### src/rtl/trig_cdt_pkg.sv
// Shared constants and types for the CDT trigger test path.
// Word widths match the ET and veto inputs of the trigger logic.
package trig_cdt_pkg;

    localparam int unsigned ET_W             = 17;
    localparam int unsigned ET_HIT_BIT       = 16;
    localparam int unsigned VETO_W           = 32;
    localparam int unsigned MIN_DELTA_PERIOD = 3;

    typedef enum logic [2:0] {
        ST_IDLE,
        ST_PRE,
        ST_PULSE,
        ST_GAP,
        ST_POST
    } delta_gen_state_t;

endpackage

### src/rtl/trig_delta_pulse_gen.sv
// Delta-pattern trigger stimulus: bursts of isolated ET/veto pulse words,
// each flanked by all-zero words, at a fixed period.
module trig_delta_pulse_gen
    import trig_cdt_pkg::*;
#(
    parameter int unsigned PERIOD_W = 16,
    parameter int unsigned NPULSE_W = 16
) (
    input  logic                clk,
    input  logic                rst,
    input  logic                in_live,
    input  logic                user_ena,
    input  logic                start,
    input  logic                stop,
    input  logic [15:0]         pulse_et,
    input  logic [31:0]         pulse_veto,
    input  logic [PERIOD_W-1:0] period,
    input  logic [NPULSE_W-1:0] npulse,
    output logic [ET_W-1:0]     out_et,
    output logic [VETO_W-1:0]   out_veto,
    output logic                out_strobe,
    output logic                busy,
    output logic                done,
    output logic [NPULSE_W-1:0] npulse_sent
);

    localparam logic [PERIOD_W-1:0] MIN_PERIOD = PERIOD_W'(MIN_DELTA_PERIOD);
    localparam logic [PERIOD_W-1:0] ONE_P      = PERIOD_W'(1);
    localparam logic [NPULSE_W-1:0] ONE_N      = NPULSE_W'(1);

    delta_gen_state_t    state_q, state_d;
    logic [15:0]         et_q, et_d;
    logic [VETO_W-1:0]   veto_q, veto_d;
    logic [PERIOD_W-1:0] per_q, per_d;
    logic [PERIOD_W-1:0] cnt_q, cnt_d;
    logic [NPULSE_W-1:0] npl_q, npl_d;
    logic [NPULSE_W-1:0] sent_q, sent_d, sent_inc;
    logic                fin_q, fin_d;
    logic [ET_W-1:0]     out_et_q, out_et_d;
    logic [VETO_W-1:0]   out_veto_q, out_veto_d;
    logic                out_strobe_q, out_strobe_d;
    logic                busy_q, busy_d;
    logic                done_q, done_d;

    always_comb begin
        state_d      = state_q;
        et_d         = et_q;
        veto_d       = veto_q;
        per_d        = per_q;
        cnt_d        = cnt_q;
        npl_d        = npl_q;
        sent_d       = sent_q;
        fin_d        = 1'b0;
        out_et_d     = '0;
        out_veto_d   = '0;
        out_strobe_d = 1'b0;
        busy_d       = 1'b0;
        done_d       = 1'b0;
        sent_inc     = (&sent_q) ? sent_q : sent_q + ONE_N;

        if (!in_live) begin
            state_d = ST_IDLE;
            sent_d  = '0;
        end else if (stop && state_q != ST_IDLE) begin
            state_d = ST_IDLE;
        end else begin
            // Output words are a registered image of the current state, so the
            // visible stream trails the state register by one clock.
            busy_d = (state_q != ST_IDLE);
            done_d = fin_q;
            case (state_q)
                ST_IDLE: begin
                    if (start && user_ena && !stop) begin
                        et_d    = pulse_et;
                        veto_d  = pulse_veto;
                        per_d   = (period < MIN_PERIOD) ? MIN_PERIOD : period;
                        npl_d   = npulse;
                        sent_d  = '0;
                        state_d = ST_PRE;
                    end
                end
                ST_PRE: state_d = ST_PULSE;
                ST_PULSE: begin
                    out_et_d[ET_HIT_BIT]     = 1'b1;
                    out_et_d[ET_HIT_BIT-1:0] = et_q;
                    out_veto_d               = veto_q;
                    out_strobe_d             = 1'b1;
                    sent_d                   = sent_inc;
                    cnt_d                    = per_q - ONE_P;
                    if (npl_q != '0 && sent_inc == npl_q) state_d = ST_POST;
                    else                                   state_d = ST_GAP;
                end
                ST_GAP: begin
                    cnt_d = cnt_q - ONE_P;
                    if (cnt_q == ONE_P) state_d = ST_PULSE;
                end
                ST_POST: begin
                    state_d = ST_IDLE;
                    fin_d   = 1'b1;
                end
                default: state_d = ST_IDLE;
            endcase
        end
    end

    always_ff @(posedge clk) begin
        if (rst) begin
            state_q      <= ST_IDLE;
            et_q         <= '0;
            veto_q       <= '0;
            per_q        <= '0;
            cnt_q        <= '0;
            npl_q        <= '0;
            sent_q       <= '0;
            fin_q        <= 1'b0;
            out_et_q     <= '0;
            out_veto_q   <= '0;
            out_strobe_q <= 1'b0;
            busy_q       <= 1'b0;
            done_q       <= 1'b0;
        end else begin
            state_q      <= state_d;
            et_q         <= et_d;
            veto_q       <= veto_d;
            per_q        <= per_d;
            cnt_q        <= cnt_d;
            npl_q        <= npl_d;
            sent_q       <= sent_d;
            fin_q        <= fin_d;
            out_et_q     <= out_et_d;
            out_veto_q   <= out_veto_d;
            out_strobe_q <= out_strobe_d;
            busy_q       <= busy_d;
            done_q       <= done_d;
        end
    end

    assign out_et      = out_et_q;
    assign out_veto    = out_veto_q;
    assign out_strobe  = out_strobe_q;
    assign busy        = busy_q;
    assign done        = done_q;
    assign npulse_sent = sent_q;

endmodule

### config.mk
export PLATFORM = ihp-sg13g2
export DESIGN_NAME = trig_delta_pulse_gen
export DESIGN_NICKNAME = d
export VERILOG_FILES = /design/src/rtl/trig_cdt_pkg.sv /design/src/rtl/trig_delta_pulse_gen.sv
export SDC_FILE = /design/constraint.sdc
export NUM_CORES = 1
export LEC_CHECK = 0
export ABC_CLOCK_PERIOD_IN_PS = 2100
export BUFFER_PORTS_ARGS = -buffer_cell sg13g2_buf_2
export CAP_MARGIN = 20
export CORE_ASPECT_RATIO = 0.6
export CORE_MARGIN = 35
export CORE_UTILIZATION = 56
export DETAILED_ROUTE_END_ITERATION = 10
export MAX_ROUTING_LAYER = Metal4
export PLACE_DENSITY_LB_ADDON = 0.15
export SYNTH_ARGS = -nofsm -noshare
export SYNTH_HDL_FRONTEND = slang
export SYNTH_SLANG_ARGS = --single-unit
### constraint.sdc
create_clock -name clk -period 2.1 [get_ports clk]
set_input_delay 0.21 -clock clk [delete_from_list [all_inputs] [get_ports clk]]
set_output_delay 0.21 -clock clk [all_outputs]
set_load 0.01 [all_outputs]
==> results of run 1 <==
## worst max-delay path: stages (launching register included)
cell	delay, ns
dfrbpq_1	0.18
buf_1	0.16
and4_2	0.25
nand4_1	0.30
o21ai_1	0.16
mux2_1	0.13
and4_1	0.17
nand4_1	0.22
o21ai_1	0.15
a21oi_1	0.09
## synth_stat cells, drive strengths merged
master,instances,area share (%)
nand2,185,9.2
dfrbpq,167,56
a21oi,123,7.6
buf,73,4.7
and2,58,3.6
o21ai,48,3.0
nor2,44,2.2
nor3,24,1.6
nand3,20,1.2
inv,16,0.59
nor4,15,1.3
xnor2,14,1.4
a22oi,13,0.96
nand2b,11,0.68
nand4,11,0.82
xor2,11,1.1
a21o,10,0.87
nor2b,9,0.58
a221oi,4,0.40
and3,4,0.35
and4,4,0.42
nand3b,4,0.35
or4,4,0.40
mux2,3,0.37
or2,3,0.19
or3,3,0.26
tiehi,1,0.050
## path summary, 6_finish.rpt
kind	depth (start not counted)	slack [ns]	end	from
worst max register to register	9	0.17	state_q[0]	npulse_sent[2]
worst min register to register	1	0.26	out_veto[4]	veto_q[4]
worst max-delay path	9	0.17	state_q[0]	npulse_sent[2]
worst min-delay path	3	0.02	npl_q[11]	npulse[11]
## sequential cells by signal, indices dropped and copies added, names as in the netlist
register     flops
cnt_q           16
npl_q           16
npulse_sent     16
busy             1
out_veto        32
per_q           16
veto_q          32
et_q            16
fin_q            1
out_et          17
state_q          3
done             1
## metrics by stage
stage | instances | hold slack [ns] | area, um2
after floorplan | 1048 | 0.248 | 15800
after global placement | 1207 | 0.257 | 17200
after detailed placement | 1208 | 0.257 | 17200
after CTS | 1281 | 0.000263 | 19000
after global routing | 1285 | 0.00313 | 19100
final | 1285 | 0.0213 | 19100
## per-layer routing
layer	global-route usage, %	vias to the layer above	wire length, um
Metal1	-	3738	-
Metal2	19.8	3102	18300
Metal3	12.3	204	14200
Metal4	0.0464	0	948
Metal5	-	-	0
## cell type report
cell class | instances | area share [%]
clock inverters | 7 | 0.200
repair buffers | 254 | 12.4
inverters | 16 | 0.457
flip-flops and latches | 167 | 42.9
multi-input cells | 625 | 29.8
clock buffers | 49 | 7.89
tie cells | 167 | 6.36
## cells by family after synthesis
group	Yosys count
simple gates	399
compound gates	198
flops	167
buf+inv	89
xor+xnor	25
mux	3
other cells	1
## power groups by stage
stage | Clock, mW | Sequential (mW) | Combinational (mW)
floorplan | 0 | 4.40 | 0.147
global placement | 0 | 4.40 | 0.232
detailed placement | 0 | 4.40 | 0.237
CTS | 3.33 | 4.37 | 0.260
global route | 3.45 | 4.37 | 0.302
finish | 3.30 | 4.37 | 0.272
==> run summary, run 1 <==
Tapcells: 0
initial antenna violation count: 0
P per Cell Area: 417 mW/mm2
DRC errors left: 0
Clk pwr share: 41.6%
Seq/Total Area, Yosys: 55.9%
CTS tree: built
cell area after synthesis: 0.0146 mm2
Initial DRT Pass Iterations: 5
CP Capture Type: register
fmax: 0.518 GHz
fin crit share: 92.0%
post-layout worst setup margin: 0.169 ns
RSZ-0062 raised after global routing: false
Distinct cells, synth: 36
fin crit period: 1.93 ns
Tot Pwr: 7.94 mW
Gate power share: 3.4%
peak supply drop: 0.00598 V
Vias: 7,044
crit path DAT: 2.17 ns
global-route wire length before repair: 50,300 um
Max H-tree Level: 5
die width: 279 um
Place WS: 0.253 ns
net switching power: 1.21 mW
Placeable Area: 0.0252 mm2
cell count after synthesis: 882
DIE AREA: 0.0544 mm2
Slew HR: 83.8%
max-fanout violation count: 1
Syn. warnings: 1
worst-path maximum fanout: 8
Area Growth Syn to Fin: 30.2%
nets: 1,366
share of layout cells above drive strength 1: 17.0%
post-synthesis simple-gate area fraction: 23.1%
initial core utilization: 58.1%
Die Y: 195 um
setup total negative slack: 0 ns
highest-count cells in the layout ignoring fill and taps: nand2_1 (184), dfrbpq_1 (167), tiehi (167)
CTS Buffer Depth: 3
Port Buffers: 153
Max-Cap Viols: 0
area of the multi-input gates: 0.00568 mm2
gr ovfl total: 0
drt via density: 5.48
Resized cells post-CTS: 0
fin. max-slew vios: 0
register bit count reported by yosys: 167
Worst setup SP type: register
Worst Hold Class: in -> reg
postcts setup bufs: 0
Clock Skew: 0.00770 ns
clk sink count: 167
Core Rows: 32
WL final: 33,500 um
compound-cell area share of the yosys netlist: 12.8%
Flop pwr share: 55.0%
IO Pins: 154
CTS clock-pin slew for the worst setup and hold paths: 0.03 ns
count of final setup violators: 0
largest family of logic cells by synthesized area: simple AND/OR/NAND/NOR gates
pin count of the biggest net entering global routing: 17
switching share of power: 15.2%
DR WL/cell: 26.1 um
Antenna Cells: 0
Reg area: 0.00818 mm2
Clk Latency, worst-skew pair: 0.37 ns
CP Class: reg -> reg
leakage: 502 nW
status: complete, but fails checks
final core utilization: 75.6%
most common cell after layout, fill and taps aside: nand2_1
XOR/XNOR Fraction of Synth Area: 2.48%
number of global-route vias before repair: 7,285
slew of the pin with the lowest slew margin: 0.406 ns
Critical Path RT: 2.34 ns
Root Driver: buf_8
failing checks: fanout limit
gr usage total: 10.8%
GPL Wtd Cong: 0.683
Internal Pwr Total: 6.74 mW
DP HPWL: 26,300 um
First DRT Iteration DRCs: 390
post-route ant nets: 0
Hold Buf Count CTS: 17
Fin. Hold Viols: 0
multiplexer share of the synthesized area: 0.372%
TritonCTS buffer count: 49
Fillers: 1,111
Mean Syn Cell Area: 16.6 um2
No activity file was read; power rests on OpenSTA's default activity.
==> run 2: changes to the inputs <==
- BUFFER_PORTS_ARGS: -buffer_cell sg13g2_buf_2 -> -buffer_cell sg13g2_buf_1
==> run 2 against run 1 <==
The flow still finishes with violations (fanout limit). Sequential power hardly changed. Wire length is 0.81% higher. Flip-flop and latch count did not move. Total power rose by 0.31%. Die area stayed put. Via count up 0.91%. Critical endpoint is now state_q[1]. Highest routed layer unchanged.
==> run summary, run 2 (same netlist as run 1, synthesis figures left out) <==
final core utilization: 75.4% (-0.21 points)
fmax: 0.527 GHz (+1.7%)
count of final setup violators: 0 (unchanged)
TritonCTS buffer count: 49 (unchanged)
fin crit share: 90.4% (-1.5 points)
pin count of the biggest net entering global routing: 17 (unchanged)
Reg area: 0.00818 mm2 (unchanged)
highest-count cells in the layout ignoring fill and taps: buf_1 (234), nand2_1 (184), dfrbpq_1 (167), tiehi (167), a21oi_1 (123)
postcts setup bufs: 0 (unchanged)
gr ovfl total: 0 (unchanged)
area of the multi-input gates: 0.00568 mm2 (unchanged)
clk sink count: 167 (unchanged)
Worst Min Path Start: npulse[7]
Clk pwr share: 41.8% (+0.2 points)
R2R cell count: 9 (unchanged)
number of global-route vias before repair: 7,392 (+1.5%)
share of layout cells above drive strength 1: 4.61% (-12 points)
failing checks: fanout limit
Internal Pwr Total: 6.73 mW (about the same)
First DRT Iteration DRCs: 334 (-14%)
post-route ant nets: 0 (unchanged)
Fin. Hold Viols: 0 (unchanged)
Worst Hold End: npl_q[7]
Max-Cap Viols: 0 (unchanged)
status: complete, but fails checks
CP Capture Type: register
WL final: 33,800 um (+0.81%)
Worst Hold Class: in -> reg
Vias: 7,108 (+0.91%)
setup total negative slack: 0 ns (unchanged)
Root Driver: buf_8
P per Cell Area: 419 mW/mm2 (+0.58%)
Slew HR: 84.2% (+0.37 points)
Initial DRT Pass Iterations: 4 (-1)
Metal4 WL: 994 um (+4.9%)
Fillers: 1,121 (+0.90%)
DP HPWL: 26,000 um (-1.1%)
Placeable Area: 0.0252 mm2 (unchanged)
slew of the pin with the lowest slew margin: 0.396 ns (-0.00937 ns)
Critical Path RT: 2.35 ns (about the same)
Hold Crit Depth: 3 (unchanged)
Die Y: 195 um (unchanged)
drt via density: 5.46 (-0.41%)
initial core utilization: 58.1% (unchanged)
Metal2 Wirelength: 18,000 um (-1.7%)
DR WL/cell: 25.9 um (-0.51%)
worst-path maximum fanout: 8 (unchanged)
Resized cells post-CTS: 0 (unchanged)
Clk Latency, worst-skew pair: 0.37 ns (about the same)
initial antenna violation count: 0 (unchanged)
FF-to-FF End: state_q[1]
Port Buffers: 153 (unchanged)
Antenna Cells: 0 (unchanged)
CP Class: reg -> reg
DRC errors left: 0 (unchanged)
Worst setup SP type: register
CTS Buffer Depth: 3 (unchanged)
Flop pwr share: 54.8% (-0.2 points)
global-route wire length before repair: 51,700 um (+2.8%)
die width: 279 um (unchanged)
switching share of power: 15.5% (+0.29 points)
gr usage total: 11.2% (+0.34 points)
CTS tree: built
DIE AREA: 0.0544 mm2 (unchanged)
Core Rows: 32 (unchanged)
crit path DAT: 2.15 ns (-0.02 ns)
Crit. Startpoint: npulse_sent[2]
net switching power: 1.23 mW (+2.2%)
Hold Buf Count CTS: 25 (+8)
fin crit period: 1.90 ns (-0.0321 ns)
Area Growth Syn to Fin: 29.9%
Metal3 wire length: 14,800 um (+3.8%)
GPL Wtd Cong: 0.691 (+1.1%)
RSZ-0062 raised after global routing: false
max-fanout violation count: 1 (unchanged)
Clock Skew: 0.0123 ns (+0.00457 ns)
FF-to-FF setup slack: 0.20 ns (+0.03 ns)
most common cell after layout, fill and taps aside: buf_1
leakage: 498 nW (-0.78%)
Gate power share: 3.4% (about the same)
CTS clock-pin slew for the worst setup and hold paths: 0.03 ns (about the same)
Tapcells: 0 (unchanged)
reg2reg start: npulse_sent[2]
Max H-tree Level: 5 (unchanged)
nets: 1,383 (+1.2%)
fin. max-slew vios: 0 (unchanged)
peak supply drop: 0.00605 V (+1.2%)
IO Pins: 154 (unchanged)
run 2: layout make-up:
class                   instances  area share (%)
inverters                      16           0.458
clock inverters                 7           0.200
flip-flops and latches        167            43.0
clock buffers                  49            7.91
repair buffers                271            12.2
multi-input cells             625            29.9
tie cells                     167            6.38
run 2: power by group through the flow:
stage / sequential [mW] / combinational (mW) / clock [mW]
3_3_place_gp: 4.40 / 0.217 / 0
5_1_grt: 4.37 / 0.303 / 3.50
3_5_place_dp: 4.40 / 0.220 / 0
4_1_cts: 4.36 / 0.252 / 3.36
2_1_floorplan: 4.40 / 0.147 / 0
6_report: 4.37 / 0.271 / 3.33
run 2: worst max-delay path, stage by stage (launching register included):
cell and delay (ns):
dfrbpq_1 0.18, buf_1 0.17, and4_2 0.27, nand4_1 0.30, o21ai_1 0.17, mux2_1 0.12, and4_1 0.16, nand4_1 0.20
o21ai_1 0.14, a21oi_1 0.08
run 2: worst max path at each step:
stage	slack [ns]	to	cells after the start
2_1_floorplan	0.37	state_q[1]	10
3_3_place_gp	0.25	state_q[1]	8
3_5_place_dp	0.23	state_q[1]	8
4_1_cts	0.22	state_q[1]	8
5_1_grt	0.05	state_q[0]	8
6_report	0.20	state_q[1]	9
run 2: metrics by stage:
step                      setup WS, ns  cell area, um2  total power [mW]  hold slack, ns  cells
after global routing            0.0506           19000              8.17        0.000156   1302
after floorplan                  0.374           15800              4.54           0.248   1048
after CTS                        0.217           18900              7.97        0.000482   1293
after global placement           0.253           16900              4.62           0.256   1212
after detailed placement         0.232           16900              4.62           0.260   1212
final                            0.201           19000              7.97          0.0166   1302
run 2: layer usage:
layer	vias to the layer above	global-route usage (%)	part of all wire (%)
Metal5	-	-	0
Metal4	0	0	2.9
Metal3	173	13.0	44
Metal2	3170	20.1	53
Metal1	3765	-	-
==> run 3: changes to the inputs <==
- BUFFER_PORTS_ARGS: -buffer_cell sg13g2_buf_1 -> default
- CORE_UTILIZATION: 56 -> 62
- DONT_BUFFER_PORTS: default -> 1
==> run 3 against run 2 <==
The flow still finishes with violations (fanout limit). Critical endpoint is now et_q[8]. Design area decreased by 0.42%. Critical path depth unchanged. Register-to-register slack got worse by 0.06 ns. Sequential share of layout area increased by 0.18 points. Core utilization increased by 8.8 points. Highest routed layer unchanged. Worst setup slack got worse by 0.058 ns. Count of clock-buffer cells in the layout unchanged. Flip-flop and latch count unchanged.
==> run summary, run 3 (same netlist as run 1, synthesis figures left out) <==
Max H-tree Level: 5 (unchanged)
Worst setup SP type: register
max-fanout violation count: 1 (unchanged)
slowest stage cell, crit path: dlygate4sd3_1
fin crit period: 1.96 ns (+0.0576 ns)
Clock Skew: 0.00688 ns (-0.00540 ns)
Clk Latency, worst-skew pair: 0.36 ns (about the same)
CTS Buffer Depth: 3 (unchanged)
number of global-route vias before repair: 7,135 (-3.5%)
Port Buffers: 0 (-100%)
Slew HR: 81.4% (-2.8 points)
fin. max-slew vios: 0 (unchanged)
gr ovfl total: 0 (unchanged)
worst-path cell chain: nor2_1, nor2b_2, and2_1, buf_8, buf_4, buf_2, nand2_1, a21oi_1, dlygate4sd3_1
Initial DRT Pass Iterations: 4 (unchanged)
initial core utilization: 65.1% (+7.0 points)
DIE AREA: 0.0507 mm2 (-6.8%)
Metal4 WL: 1590 um (+60%)
DR WL/cell: 29.4 um (+14%)
crit path DAT: 2.20 ns (+0.05 ns)
count of final setup violators: 0 (unchanged)
GPL Wtd Cong: 0.665 (-3.7%)
Vias: 7,177 (+0.97%)
global-route wire length before repair: 52,300 um (+1.2%)
worst-path maximum fanout: 8 (unchanged)
fin crit share: 93.2% (+2.7 points)
IO Pins: 154 (unchanged)
Antenna Cells: 0 (unchanged)
status: complete, but fails checks
gr usage total: 12.2% (+1.0 points)
die width: 268 um (-3.7%)
peak supply drop: 0.00533 V (-12%)
First DRT Iteration DRCs: 445 (+33%)
drt via density: 5.93 (+8.6%)
DP HPWL: 23,700 um (-8.8%)
share of layout cells above drive strength 1: 5.20% (+0.59 points)
Tapcells: 0 (unchanged)
WL final: 35,600 um (+5.6%)
post-route ant nets: 0 (unchanged)
setup total negative slack: 0 ns (unchanged)
P per Cell Area: 422 mW/mm2 (+0.76%)
dpl cells: 1,044 (-14%)
Placeable Area: 0.0225 mm2 (-11%)
postcts setup bufs: 0 (unchanged)
initial antenna violation count: 0 (unchanged)
Metal2 Wirelength: 19,100 um (+6.1%)
clk sink count: 167 (unchanged)
Die Y: 189 um (-3.2%)
final std cells w/o fill: 1,211 (-7.0%)
highest-count cells in the layout ignoring fill and taps: nand2_1 (183), dfrbpq_1 (167), tiehi (167)
Metal3 wire length: 15,000 um (+1.4%)
Root Driver: buf_8
Core Rows: 30 (-6.3%)
fmax: 0.511 GHz (-2.9%)
CTS tree: built
Area Growth Syn to Fin: 29.3%
most common cell after layout, fill and taps aside: nand2_1
CP Capture Type: register
Critical Path RT: 2.34 ns (about the same)
TritonCTS buffer count: 49 (unchanged)
Placed Instance Area: 0.0157 mm2 (-7.3%)
Worst Hold Class: in -> reg
nets: 1,292 (-6.6%)
family with the most delay on the worst path: simple AND/OR/NAND/NOR gates
Max-Cap Viols: 0 (unchanged)
pin count of the biggest net entering global routing: 82 (+65)
Fin. Hold Viols: 0 (unchanged)
CP bufs+invs: 4 (+3)
CP Class: reg -> reg
Fillers: 746 (-33%)
Largest stage delay, worst path: 0.37 ns (+0.07 ns)
failing checks: fanout limit
slew of the pin with the lowest slew margin: 0.467 ns (+0.0712 ns)
DRC errors left: 0 (unchanged)
leakage: 376 nW (-24%)
final instance area: 0.0189 mm2 (-0.42%)
RSZ-0062 raised after global routing: false
CTS clock-pin slew for the worst setup and hold paths: 0.03 ns (about the same)
## run 3: cell types whose count changed in the layout (fill, tap and decap cells not counted), sizes merged
cell | before | now
buf | 286 | 131
dlygate4sd3 | 34 | 98
## run 3: final timing paths
| check | start | endpoint | slack (ns) | depth (start not counted) |
|---|---|---|---|---|
| worst min register to register | veto_q[9] | out_veto[9] | 0.27 | 1 |
| worst max register to register | state_q[2] | et_q[8] | 0.14 | 9 |
| worst max-delay path | state_q[2] | et_q[8] | 0.14 | 9 |
| worst min-delay path | rst | done | 0.04 | 2 |
## run 3: metal layers
metal	GRT usage, %	vias up	share of wire, %
Metal1	-	3591	-
Metal2	22.7	3314	54
Metal3	13.5	272	42
Metal4	0.116	0	4.5
Metal5	-	-	0
## run 3: power breakdown
group	total [mW]	switching (mW)	internal, mW
sequential	4.36	0.0152	4.35
combinational	0.303	0.155	0.148
clock	3.33	1.06	2.27
## run 3: timing repair
item,in CTS,in global routing
resized for setup,0,2
endpoints found under the setup margin,0,5
endpoints found under the hold margin,98,0
hold buffers,98,0
## run 3: cell type report
cell class                      count  area [um2]  area share, %
Sequential cell                   167        8180           43.2
Clock buffer                       49        1500           7.95
Clock inverter                      7        38.1          0.201
Inverter                           16        87.1          0.460
Timing Repair Buffer              180        2220           11.7
Tie cell                          167        1210           6.40
Multi-Input combinational cell    625        5680           30.0
## run 3: metrics by stage
| stage | util (%) | hold slack, ns | total power, mW | worst slack (ns) |
|---|---|---|---|---|
| 4_1_cts | 83.8 | 0.0134 | 7.96 | 0.0494 |
| 6_report | 84.2 | 0.0381 | 7.99 | 0.143 |
| 2_1_floorplan | - | 0.248 | 4.54 | 0.374 |
| 3_3_place_gp | 69.8 | 0.256 | 4.55 | 0.318 |
| 3_5_place_dp | 69.8 | 0.259 | 4.56 | 0.256 |
| 5_1_grt | 84.2 | 0.0336 | 8.17 | 0.0151 |
## run 3: worst register-to-register path, stage delays in order (launching register included)
cell	delay [ns]
dfrbpq_1	0.22
nor2_1	0.18
nor2b_2	0.23
and2_1	0.25
buf_8	0.15
buf_4	0.11
buf_2	0.14
nand2_1	0.10
a21oi_1	0.08
dlygate4sd3_1	0.37
